File: config.mk
export PLATFORM = asap7
export DESIGN_NAME = serial_paralelo_phy_rx
export DESIGN_NICKNAME = d
export VERILOG_FILES = /design/src/rtl/serial_paralelo_phy_rx.sv
export SDC_FILE = /design/constraint.sdc
export NUM_CORES = 1
export LEC_CHECK = 0
export BUFFER_PORTS_ARGS = -buffer_cell BUFx3_ASAP7_75t_R
export CAP_MARGIN = 20
export CORE_ASPECT_RATIO = 0.5
export CORE_MARGIN = 0.75
export CORE_UTILIZATION = 51
export CORNER = TC
export DETAILED_ROUTE_END_ITERATION = 8
export PLACE_DENSITY = 0.78
export SETUP_SLACK_MARGIN = 10.0
export SYNTH_ARGS = -nofsm -noshare
export SYNTH_HDL_FRONTEND = slang
export SYNTH_SLANG_ARGS = --single-unit
File: constraint.sdc
# times in ps, capacitances in fF
create_clock -name clk_32f -period 250 [get_ports clk_32f]
set_input_delay 12.5 -clock clk_32f [delete_from_list [all_inputs] [get_ports clk_32f]]
set_output_delay 12.5 -clock clk_32f [all_outputs]
set_load 1 [all_outputs]
File: src/rtl/serial_paralelo_phy_rx.sv
// Serial-to-parallel PHY receiver: COM-based byte alignment, lock after COM_LOCK aligned COMs.
// Optional idle detection is built when PHY_RX_IDLE_DET_EN is defined.
module serial_paralelo_phy_rx #(
  parameter logic [7:0]  COM_CHAR   = 8'hBC,
  parameter int unsigned COM_LOCK   = 4,
  parameter int unsigned IDLE_LIMIT = 4
) (
  input  logic       clk_32f,
  input  logic       default_values,
  input  logic       data_in,
  output logic [7:0] data_out,
  output logic       valid_out,
  output logic       active,
`ifdef PHY_RX_IDLE_DET_EN
  output logic       idle_out,
`endif
  output logic [2:0] cnt
);

  localparam int unsigned CW = $clog2(COM_LOCK + 1);

  if (COM_LOCK < 2 || COM_LOCK > 8) begin : g_bad_com_lock
    $error("COM_LOCK out of range 2..8");
  end
  if (IDLE_LIMIT < 1 || IDLE_LIMIT > 15) begin : g_bad_idle_limit
    $error("IDLE_LIMIT out of range 1..15");
  end

  typedef enum logic [1:0] {SEARCH, ALIGN, ACTIVE} state_t;

  state_t        r_state, w_state_nx;
  logic [6:0]    r_sh;
  logic [7:0]    w_byte_nx;
  logic [2:0]    r_cnt, w_cnt_nx;
  logic [CW-1:0] r_com_cnt, w_com_cnt_nx;
  logic [7:0]    r_data, w_data_nx;
  logic          r_valid, w_valid_nx;
  logic          r_active, w_active_nx;
  logic          w_is_com;
  logic          w_boundary;
`ifdef PHY_RX_IDLE_DET_EN
  logic [3:0]    r_idle_cnt, w_idle_cnt_nx;
  logic          r_idle, w_idle_nx;
`endif

  assign w_byte_nx  = {r_sh, data_in};
  assign w_is_com   = (w_byte_nx == COM_CHAR);
  assign w_boundary = (r_cnt == 3'd7);

  always_ff @(posedge clk_32f or negedge default_values) begin
    if (!default_values) begin
      r_state    <= SEARCH;
      r_sh       <= '0;
      r_cnt      <= '0;
      r_com_cnt  <= '0;
      r_data     <= '0;
      r_valid    <= 1'b0;
      r_active   <= 1'b0;
`ifdef PHY_RX_IDLE_DET_EN
      r_idle_cnt <= '0;
      r_idle     <= 1'b0;
`endif
    end else begin
      r_state    <= w_state_nx;
      r_sh       <= w_byte_nx[6:0];
      r_cnt      <= w_cnt_nx;
      r_com_cnt  <= w_com_cnt_nx;
      r_data     <= w_data_nx;
      r_valid    <= w_valid_nx;
      r_active   <= w_active_nx;
`ifdef PHY_RX_IDLE_DET_EN
      r_idle_cnt <= w_idle_cnt_nx;
      r_idle     <= w_idle_nx;
`endif
    end
  end

  always_comb begin
    w_state_nx   = r_state;
    w_cnt_nx     = r_cnt + 3'd1;
    w_com_cnt_nx = r_com_cnt;
    w_data_nx    = r_data;
    w_valid_nx   = r_valid;
    w_active_nx  = r_active;
`ifdef PHY_RX_IDLE_DET_EN
    w_idle_cnt_nx = r_idle_cnt;
    w_idle_nx     = r_idle;
`endif
    case (r_state)
      SEARCH: begin
        // Bit-level hunt: any 8-bit window equal to COM sets the byte phase.
        w_cnt_nx = 3'd0;
        if (w_is_com) begin
          w_state_nx   = ALIGN;
          w_com_cnt_nx = CW'(1);
        end
      end
      ALIGN: begin
        if (w_boundary) begin
          if (w_is_com) begin
            if (r_com_cnt == CW'(COM_LOCK - 1)) begin
              w_com_cnt_nx = CW'(COM_LOCK);
              w_state_nx   = ACTIVE;
              w_active_nx  = 1'b1;
            end else begin
              w_com_cnt_nx = r_com_cnt + 1'b1;
            end
          end else begin
            w_com_cnt_nx = '0;
            w_state_nx   = SEARCH;
          end
        end
      end
      ACTIVE: begin
        if (w_boundary) begin
          if (w_is_com) begin
            w_valid_nx = 1'b0;
`ifdef PHY_RX_IDLE_DET_EN
            if (r_idle_cnt != 4'(IDLE_LIMIT)) begin
              w_idle_cnt_nx = r_idle_cnt + 4'd1;
            end
            if (r_idle_cnt == 4'(IDLE_LIMIT - 1)) begin
              w_idle_nx = 1'b1;
            end
`endif
          end else begin
            w_data_nx  = w_byte_nx;
            w_valid_nx = 1'b1;
`ifdef PHY_RX_IDLE_DET_EN
            w_idle_cnt_nx = '0;
            w_idle_nx     = 1'b0;
`endif
          end
        end
      end
      default: w_state_nx = SEARCH;
    endcase
  end

  assign data_out  = r_data;
  assign valid_out = r_valid;
  assign active    = r_active;
  assign cnt       = r_cnt;
`ifdef PHY_RX_IDLE_DET_EN
  assign idle_out  = r_idle;
`endif

endmodule

Word level (Yosys, flattened, before mapping)
Cells that the tools add are included.
- memories: 0
- bits in latches: 0
- word-level logic and storage cells: 38
- register bits after elaboration: 25
- bits of input ports: 3
- RAM bits: 0
- memory bits (read-only): 0
- shift operators: 0
- div/mod/pow operators: 0
- reduce and logical (&&, ||, !) cells: 7
- $mul: 0
- bitwise gates (word level): 2
- muxes and demuxes: 12
- order comparisons: 0
- equal/unequal tests: 8
- add/subtract/negate cells: 2
- operator list (cell ; number):
    3-bit 2-to-1 mux ; 5
    8-bit equality test (second input constant) ; 1
    2-bit 2-to-1 mux ; 4
    4-bit AND reduction ; 2
    3-bit by 1-bit adder with 3-bit output (second input constant) ; 2
    2-bit one-hot mux with 3 select lines ; 1
    3-bit one-hot mux with 2 select lines ; 1
    3-bit AND reduction ; 2
    2-bit inequality test (second input constant) ; 2
    3-bit by 2-bit equality test with 1-bit output (second input constant) ; 1
    3-bit equality test (second input constant) ; 1
    3-bit inequality test (second input constant) ; 1
    2-bit by 1-bit equality test with 1-bit output (second input constant) ; 1
    2-bit equality test (second input constant) ; 1
    2-bit zero test ; 1
    1-bit inverter ; 2
    2-bit AND reduction ; 1
    2-bit nonzero test ; 1
    1-bit 2-to-1 mux ; 1

Longest topological paths before layout
Gate-level depths: netlist (run 1).
- depth after elaboration: 5
- gate-level depth with buffers: 5
- gate-level depth less buffers: 4

Worst setup path before layout (run 1)
Ideal clock, no wire load.
- path type: reg-to-reg
- start point: register r_sh[2]
- end point: register r_com_cnt[2]
- setup time: 20.5 ps
- period minus slack after synthesis: 255.0 ps
- path slack: -5.0 ps
- stages on the path, launching flop included: 6
- data required time: 229.5 ps
- arrival: 234.5 ps
- path through: DFFASRHQNx1 > OR4x1 > OR5x2 > BUFx6f > NOR3x1 > AO221x2
- longest elaborated chain between the ends: 4
- RTL lines (what ; RTL line ; text):
    from (decl) ; 32 ; logic [6:0] r_sh;
    from (signal assigned) ; 65 ; r_sh <= w_byte_nx[6:0];
    8-bit equality test * ; 47 ; assign w_is_com = (w_byte_nx == COM_CHAR);
    3-bit 2-to-1 mux ; 100 ; if (w_is_com) begin
    3-bit 2-to-1 mux ; 99 ; if (w_boundary) begin
    3-bit one-hot mux with 2 select lines ; 89 ; case (r_state)
    to (signal assigned) ; 67 ; r_com_cnt <= w_com_cnt_nx;
    to (decl) ; 35 ; logic [CW-1:0] r_com_cnt, w_com_cnt_nx;
Every way passes the cells marked *; elsewhere a longest branch is shown, timed or not. The select of a mux whose other input is x is not followed.
A chain may end at the register's enable or synchronous reset.

Worst setup path in the final report (run 1)
- start point: register r_sh[3]
- end point: register r_com_cnt[1]
Same word-level chain as after synthesis.

==> impl_metrics.tcl, run 1 <==
set metrics [dict create \
    slew_viol_final 0 \
    clockBufferDepth 2 \
    path_max_fanout 7 \
    crit_required_ps 302 \
    clock_skew_ps 6.02 \
    nNetsFinal 167 \
    start_util_pct 54.2 \
    cpMaxStageDelayCell "DFFASRHQNx1" \
    syn-cell-area_um2 16.4 \
    synth_top_cells_by_count "25 x DFFASRHQNx1, 25 x INVx1, 12 x AO21x1" \
    yosys_warnings 1 \
    sw_frac_of_total_pct 32.9 \
    synth_flop_cell "DFFASRHQNx1" \
    core_area_um2 30.2 \
    worstSetupPathType "reg2reg" \
    synth_largest_area_cell "DFFASRHQNx1" \
    finalSetupViolCount 2 \
    finalHoldWorstSlack_ps 1.92 \
    wl_per_cell_um 1.37 \
    end_kind "flip-flop" \
    cts_tree "built" \
    ant_nets 0 \
    drive_gt1_share_pct 37.4 \
    fin_ws_ps -1.00 \
    critPathArrivalTime_ps 303 \
    die_w_um 9.51 \
    wl_um 261 \
    hold_viol_final 0 \
    async_reset_ff_share_pct 100 \
    grt_pass1_wl_um 471 \
    status "finished with violations" \
    comb_power_share_pct 25.2 \
    max_stage_delay_ps 69 \
    rows 14 \
    fin_crit_sh_pct 100 \
    violations "negative setup slack" \
    hp-class "in2reg" \
    diodes 0 \
    power.switching_w 0.0000693 \
    critPathTopFamily "simple AND/OR/NAND/NOR gates" \
    power_leakage_nw 16.5 \
    tightest_slew_ps 106 \
    grt.total_usage_pct 7.43 \
    detailed_place_hpwl_um 197 \
    synth.distinct_cells 23 \
    slew_headroom_pct 67.0 \
    viasPerCell 5.77 \
    p_int_w 0.000141 \
    numPortBuffers 15 \
    clockRootBuffer "BUFx2" \
    htreeDepth 1 \
    grt_pass1_vias 1071 \
    cp_num_buf_inv 1 \
    vdd_drop_max_mv 2.47 \
    place.gp.congestion 0.574 \
    pwr-share-clk_pct 26.5 \
    synth_top_area_share_pct 57.9 \
    seq_area_frac_synth_pct 57.9 \
    grt.overflow.total 0 \
    io_pins 16 \
    grt_max_degree 26 \
    syn_inst 105 \
    drc 0 \
    path_clk_slew_ps 48 \
    clk_latency_ps 54 \
    avgSynthCellArea_um2 0.156 \
    die-area_um2 52.4 \
    drtIter0Drc 12 \
    cap_violations 0 \
    rsz0062_at_grt "true" \
    seqPwrFrac_pct 48.3 \
    layout_min_cycle_time_ps 251 \
    pre_cts_ws_ps -4.08 \
    area_growth_pct 30.4 \
    p_per_area_mw_per_mm2 9870 \
    cts_buffers 3 \
    cts_sinks 25 \
    num_vias 1103 \
    crit_chain "OR4x1 > OR5x2 > BUFx6f > AO21x1 > AO221x2" \
    fin_setup_tns_ps -1.04 \
    synth_top_cells_by_area "DFFASRHQNx1 58%, INVx1 6.7%, AO21x1 6.4%" \
    die_h_um 5.51 \
    synth_seq_cells 25 \
    drt_first_pass_iters 3 \
    critPathLaunchType "flip-flop" \
    final_util_pct 70.7 \
    timing.fmax_mhz 3980 \
]
## power by group through the flow
stage / sequential [W] / combinational (W) / clock (W)
after floorplan: 0.000105 / 0.0000291 / 0
after CTS: 0.000102 / 0.0000528 / 0.0000562
after global placement: 0.000105 / 0.0000508 / 0
after global routing: 0.000102 / 0.0000565 / 0.0000586
final: 0.000102 / 0.0000531 / 0.0000558
after detailed placement: 0.000105 / 0.0000510 / 0
## state kept, by name, indices dropped and copies added (netlist names)
name,flops
data_out,8
r_sh,7
cnt,3
r_com_cnt,3
r_state,2
active,1
valid_out,1
## stage by stage
stage	instance area, µm²	std cells	power (W)
after floorplan	17.6	129	0.000134
after global placement	20.2	179	0.000156
after detailed placement	20.2	179	0.000156
after CTS	21.2	191	0.000211
after global routing	21.3	191	0.000217
final	21.3	191	0.000211
## path summary, 6_finish.rpt
| kind | from | end | slack, ps | cells after the start |
|---|---|---|---|---|
| setup / recovery | r_sh[3] | r_com_cnt[1] | -1 | 5 |
| max in group asynchronous | default_values | r_com_cnt[2] | 209 | 4 |
| hold / removal | data_in | r_sh[0] | 2 | 4 |
| min in group asynchronous | default_values | data_out[4] | 12 | 4 |
| hold reg to reg | r_sh[5] | r_sh[6] | 51 | 1 |
| setup reg to reg | r_sh[3] | r_com_cnt[1] | -1 | 5 |
## cell usage in the layout (no fill, tap or decap), types with 2 or more instances in the layout
master / Yosys / final
AND2x2: 6 / 6
AND3x1: 4 / 3
AO21x1: 12 / 12
AO221x2: 2 / 2
AOI21x1: 2 / 2
BUFx2: 1 / 9
BUFx3: 0 / 26
DFFASRHQNx1: 25 / 25
INVx1: 25 / 25
NOR2x1: 2 / 2
NOR3x1: 4 / 2
NOR3x2: 0 / 2
OA21x2: 8 / 8
OR4x1: 2 / 2
TIEHIx1: 1 / 25
## layout make-up
cell class	instances	area [µm²]
Tap cell	28	0.816
Fill cell	141	8.86
Timing Repair Buffer	33	2.86
Clock inverter	1	0.117
Multi-Input combinational cell	51	5.67
Inverter	25	1.09
Sequential cell	25	9.48
Clock buffer	3	0.219
Tie cell	25	1.09
## what timing repair did
item | in CTS | in global routing
setup buffers | 2 | 0
endpoints found under the setup margin | 14 | 15
pin swaps | 5 | 4
hold endpoints to repair | 27 | 0
hold buffers | 6 | 0
gates resized for setup | 0 | 2
## kinds of logic after synthesis
family	Yosys count	synth area share, %
simple gates	25	16.3
xor+xnor	1	0.980
compound gates	25	15.7
other cells	1	0.267
buf+inv	28	8.90
flops	25	57.9
## per-layer routing
| layer | wire (µm) | global-route usage, % |
|---|---|---|
| M6 | 0 | 0 |
| M3 | 132 | 14.6 |
| M2 | 88 | 15.8 |
| M7 | 0 | 0 |
| M5 | 10 | 2.42 |
| M4 | 31 | 3.63 |
## tightest hold or removal path: cells and delay by family
family | cells | cell delay [ps]
buffers and inverters | 4 | 67
No activity file was read; power rests on OpenSTA's default activity.
==> inputs of run 2 (changes only) <==
--- a/config.mk
+++ b/config.mk
@@ -5,14 +5,15 @@
 export SDC_FILE = /design/constraint.sdc
 export NUM_CORES = 1
 export LEC_CHECK = 0
+export ABC_AREA = 1
 export BUFFER_PORTS_ARGS = -buffer_cell BUFx3_ASAP7_75t_R
 export CAP_MARGIN = 20
 export CORE_ASPECT_RATIO = 0.5
 export CORE_MARGIN = 0.75
-export CORE_UTILIZATION = 51
+export CORE_UTILIZATION = 52
 export CORNER = TC
 export DETAILED_ROUTE_END_ITERATION = 8
-export PLACE_DENSITY = 0.78
+export PLACE_DENSITY = 0.79
 export SETUP_SLACK_MARGIN = 10.0
 export SYNTH_ARGS = -nofsm -noshare
 export SYNTH_HDL_FRONTEND = slang
==> impl_metrics.tcl, run 2 <==
set metrics [dict create \
    timing.fmax_mhz 4400 \
    synth_flop_cell "DFFASRHQNx1" \
    rsz0062_at_grt "false" \
    layout_min_cycle_time_ps 227 \
    hold_end "r_sh[0]" \
    critPathLaunchType "flip-flop" \
    power_leakage_nw 17.0 \
    crit_required_ps 283 \
    largest_reg_flops 8 \
    async_reset_ff_share_pct 100 \
    num_vias 1109 \
    place_area_um2 21.5 \
    r2r_end "r_state[0]" \
    cts_sinks 25 \
    cts_tree "built" \
    diodes 0 \
    min-delay-start "data_in" \
    crit_chain "AND2x2 > NAND2x1 > OAI21x1 > NAND2x1 > OAI21x1 > NAND2x1" \
    vdd_drop_max_mv 1.95 \
    tightest_slew_ps 106 \
    cpMaxStageDelayCell "DFFASRHQNx1" \
    hp-class "in2reg" \
    critPathTopFamily "simple AND/OR/NAND/NOR gates" \
    fin_setup_tns_ps 0 \
    cap_violations 0 \
    status "complete, no violations" \
    yosys_warnings 1 \
    nNetsFinal 179 \
    path_clk_slew_ps 44 \
    grt.overflow.total 0 \
    die-area_um2 56.6 \
    m2_length_um 95 \
    m3_length_um 122 \
    p_per_area_mw_per_mm2 7360 \
    synth_top_cells_by_count "25 x DFFASRHQNx1, 24 x INVx1, 10 x AO21x1, 10 x NAND2x1" \
    drive_gt1_share_pct 30.9 \
    grt_pass1_wl_um 438 \
    critPathArrivalTime_ps 260 \
    final_cell_mix "25 x DFFASRHQNx1, 25 x TIEHIx1, 24 x INVx1, 20 x BUFx3, 10 x AO21x1" \
    place.gp.congestion 0.555 \
    numPortBuffers 15 \
    rows 15 \
    drc 0 \
    slew_headroom_pct 66.9 \
    seq_area_frac_synth_pct 51.5 \
    drtIter0Drc 17 \
    io_pins 16 \
    slew_viol_final 0 \
    r2r_slack_ps 23 \
    clockRootBuffer "BUFx2" \
    end_kind "flip-flop" \
    fin_crit_sh_pct 90.9 \
    clockBufferDepth 2 \
    area_growth_pct 23.7 \
    max_stage_delay_ps 80 \
    die_w_um 9.91 \
    wl_per_cell_um 1.21 \
    path_max_fanout 4 \
    min_path_cells 4 \
    detailed_place_hpwl_um 184 \
    wl_um 248 \
    hold_viol_final 0 \
    drt_first_pass_iters 3 \
    synth.most_common_cell "DFFASRHQNx1" \
    grt.total_usage_pct 6.01 \
    grt_pass1_vias 1024 \
    clock_skew_ps 5.78 \
    viasPerCell 5.41 \
    route.m4.wl_um 23 \
    final_cell_area_um2 22.8 \
    crit_top_cell "NAND2x1" \
    synth_top_area_share_pct 51.5 \
    synth_top_cells_by_area "DFFASRHQNx1 52%, INVx1 5.7%, OAI21x1 5.7%" \
    htreeDepth 1 \
    synth_largest_area_cell "DFFASRHQNx1" \
    finalSetupViolCount 0 \
    core_area_um2 33.9 \
    nFillCells 176 \
    syn-cell-area_um2 18.4 \
    cp_num_buf_inv 0 \
    clk_latency_ps 52 \
    reg2reg_from "r_sh[0]" \
    cts_buffers 3 \
    grt_max_degree 26 \
    start_util_pct 54.3 \
    synth.distinct_cells 25 \
    die_h_um 5.71 \
    top_layer "M5" \
    avgSynthCellArea_um2 0.152 \
    synth_seq_cells 25 \
    ant_nets 0 \
    syn_inst 121 \
    rr_worst_depth 6 \
    worstSetupPathType "reg2reg" \
]
## run 2: cell types whose count changed after synthesis, moves of 3 or more
| cell | delta |
|---|---|
| OA21x2 | -6 |
| NOR2x2 | +6 |
| NAND2x1 | +9 |
| NOR3x1 | -3 |
| NOR2x1 | +7 |
| AND2x2 | -3 |
| OAI21x1 | +9 |
## run 2: how the worst max path moves through the flow
stage | from | end | cells past startpoint
4_1_cts | r_sh[1] | data_out[6] | 6
3_3_place_gp | r_sh[0] | data_out[2] | 6
2_1_floorplan | r_sh[5] | data_out[6] | 7
3_5_place_dp | r_sh[1] | data_out[4] | 7
5_1_grt | r_sh[0] | r_state[0] | 6
6_report | r_sh[0] | r_state[0] | 6
## run 2: final cells by class
class / instances / area (µm²) / share of cell area, %
multi-input combinational: 68 / 7.58 / 33.3
inverter: 27 / 1.24 / 5.45
clock buffer: 3 / 0.219 / 0.961
sequential: 25 / 9.48 / 41.6
tie: 25 / 1.09 / 4.80
clock inverter: 1 / 0.0875 / 0.384
tap: 30 / 0.875 / 3.84
timing repair buffer: 26 / 2.19 / 9.61
## run 2: what timing repair did
action,4_1_cts,5_1_grt
endpoints found under the hold margin,27,0
gates resized for setup,0,2
endpoints found under the setup margin,0,9
setup buffers,0,3
hold buffers,6,0
## run 2: worst min-delay path, delay by kind of cell
family                 cells  cell delay (ps)
buffers and inverters      4               70
## run 2: stage by stage
stage / utilization [%] / hold slack, ps / setup slack [ps] / total power [W] / instances
finish: 67.1 / 8.49 / 22.8 / 0.000168 / 205
global route: 67.1 / 4.89 / 11.7 / 0.000175 / 205
CTS: 65.8 / 4.93 / 10.5 / 0.000168 / 201
detailed placement: 63.6 / 20.4 / 13.2 / 0.000117 / 191
global placement: 63.6 / 20.7 / 16.0 / 0.000117 / 191
floorplan: - / -8.66 / 10.9 / 0.000109 / 145
## run 2: power by group
part	internal [W]	leakage (nW)	switching, W	total, W
clock	0.0000145	0.307	0.0000369	0.0000514
sequential	0.0000935	4.54	0.00000283	0.0000963
combinational	0.00000868	12.2	0.0000112	0.0000199
total	0.000117	17.0	0.0000509	0.000168
## run 2: cell families after synthesis
group | Yosys count | share of synthesized area (%)
AO/OA/AOI/OAI | 23 | 12.8
XOR/XNOR | 2 | 1.74
buffers and inverters | 28 | 8.16
flip-flops | 25 | 51.5
other | 1 | 0.238
AND/OR/NAND/NOR | 42 | 25.6
## run 2: layer usage
metal  up-vias  track usage [%]
M3          55             11.7
M4          15             2.57
M7           -                0
M5           0             1.99
M1         449                -
M6           0                0
M2         590             13.3
==> inputs of run 3 (changes only) <==
--- a/config.mk
+++ b/config.mk
@@ -6,15 +6,16 @@
 export NUM_CORES = 1
 export LEC_CHECK = 0
 export ABC_AREA = 1
-export BUFFER_PORTS_ARGS = -buffer_cell BUFx3_ASAP7_75t_R
 export CAP_MARGIN = 20
 export CORE_ASPECT_RATIO = 0.5
 export CORE_MARGIN = 0.75
-export CORE_UTILIZATION = 52
+export CORE_UTILIZATION = 55
 export CORNER = TC
 export DETAILED_ROUTE_END_ITERATION = 8
-export PLACE_DENSITY = 0.79
+export DONT_BUFFER_PORTS = 1
+export PLACE_DENSITY = 0.78
 export SETUP_SLACK_MARGIN = 10.0
+export SLEW_MARGIN = 40
 export SYNTH_ARGS = -nofsm -noshare
 export SYNTH_HDL_FRONTEND = slang
 export SYNTH_SLANG_ARGS = --single-unit
==> impl_metrics.tcl, run 3 (synthesis gave the netlist of run 2 again) <==
set metrics [dict create \
    cts_sinks 25 \
    clockBufferDepth 2 \
    path_clk_slew_ps 45 \
    clock_skew_ps 6.25 \
    critPathArrivalTime_ps 263 \
    hold_viol_final 0 \
    drive_gt1_share_pct 25.2 \
    grt.total_usage_pct 6.98 \
    clockRootBuffer "BUFx2" \
    htreeDepth 1 \
    seqCellArea_um2 9.48 \
    cts_tree "built" \
    cts_buffers 3 \
    path_max_fanout 6 \
    diodes 0 \
    final_cell_area_um2 21.6 \
    place_area_um2 20.4 \
    drtIter0Drc 27 \
    end_kind "flip-flop" \
    grt.overflow.total 0 \
    drt_first_pass_iters 2 \
    area_growth_pct 17.3 \
    detailed_place_hpwl_um 195 \
    multiInputGateArea_um2 7.38 \
    nNetsFinal 167 \
    fin_ws_ps 19.6 \
    layout_min_cycle_time_ps 230 \
    fin_setup_tns_ps 0 \
    power_leakage_nw 15.9 \
    route.m4.wl_um 23 \
    crit_required_ps 283 \
    timing.fmax_mhz 4340 \
    slew_viol_final 0 \
    vdd_drop_max_mv 2.54 \
    finalSetupViolCount 0 \
    core_area_um2 30.8 \
    m2_length_um 102 \
    rows 14 \
    grt_pass1_wl_um 446 \
    grt_max_degree 26 \
    ant_nets 0 \
    wl_um 263 \
    clk_latency_ps 51 \
    die_w_um 9.68 \
    rsz0062_at_grt "false" \
    p_per_area_mw_per_mm2 7570 \
    fin_crit_sh_pct 92.1 \
    pre_cts_ws_ps 16.8 \
    cap_violations 0 \
    largest_reg_flops 8 \
    hp-class "in2reg" \
    slew_headroom_pct 66.5 \
    critPathLaunchType "flip-flop" \
    num_vias 1101 \
    io_pins 16 \
    nFillCells 157 \
    top_layer "M5" \
    grt_pass1_vias 1021 \
    die-area_um2 54.1 \
    tightest_slew_ps 107 \
    cts_resized 0 \
    m3_length_um 129 \
    final_cell_mix "25 x DFFASRHQNx1, 25 x TIEHIx1, 24 x INVx1" \
    die_h_um 5.59 \
    status "complete, no violations" \
    wl_per_cell_um 1.38 \
    place.gp.congestion 0.551 \
    numPortBuffers 0 \
    worstSetupPathType "reg2reg" \
    drc 0 \
    finalHoldWorstSlack_ps 1.78 \
    viasPerCell 5.76 \
    start_util_pct 59.7 \
]
## run 3: changes by cell type in the layout (fill, tap and decap cells not counted)
cell,delta
BUFx6f,+1
NAND2x1,+1
BUFx2,+1
NAND2x2,-2
BUFx3,-13
## run 3: final timing paths
kind                                end  cells past startpoint  slack (ps)            from
max                        r_com_cnt[1]                      7          20         r_sh[1]
min                          r_state[0]                      6           2         data_in
max in group asynchronous  r_com_cnt[2]                      3         217  default_values
max reg2reg                r_com_cnt[1]                      7          20         r_sh[1]
min reg2reg                   valid_out                      1          53       valid_out
min in group asynchronous       r_sh[4]                      3           3  default_values
## run 3: cell type report
class                   instances  area share (%)
repair buffers                 15            5.88
well taps                      28            3.78
inverters                      27            5.74
multi-input cells              67            34.2
clock buffers                   3            1.01
flip-flops and latches         25            43.9
clock inverters                 1           0.405
tie cells                      25            5.07
## run 3: where the power goes
group / switching (W) / internal (W) / total (W)
Combinational: 0.0000101 / 0.00000508 / 0.0000151
Clock: 0.0000371 / 0.0000145 / 0.0000516
Sequential: 0.00000297 / 0.0000935 / 0.0000965
Total: 0.0000502 / 0.000113 / 0.000163
## run 3: critical path, cell delays in order, from the launching register on
cell,delay (ps)
DFFASRHQNx1,83
NOR2x2,19
INVx2,12
NOR2x2,12
NAND2x2,17
BUFx3,25
OR3x1,29
OAI21x1,13
## run 3: per-stage QoR
step,instances,power [W],utilization (%)
2_1_floorplan,145,0.000109,-
3_3_place_gp,176,0.000111,66.0
3_5_place_dp,176,0.000111,66.0
4_1_cts,187,0.000165,68.7
5_1_grt,191,0.000168,70.0
6_report,191,0.000163,70.0
## run 3: repair_timing
action / CTS / global route
setup buffers: 0 / 4
endpoints found under the hold margin: 27 / 0
setup endpoints to repair: 0 / 8
hold buffers: 7 / 0
## run 3: metal layers
layer	GRT usage (%)	vias to the layer above
M1	-	424
M2	15.8	618
M3	13.7	45
M4	3.15	14
M5	1.49	0
M6	0	0
M7	0	-
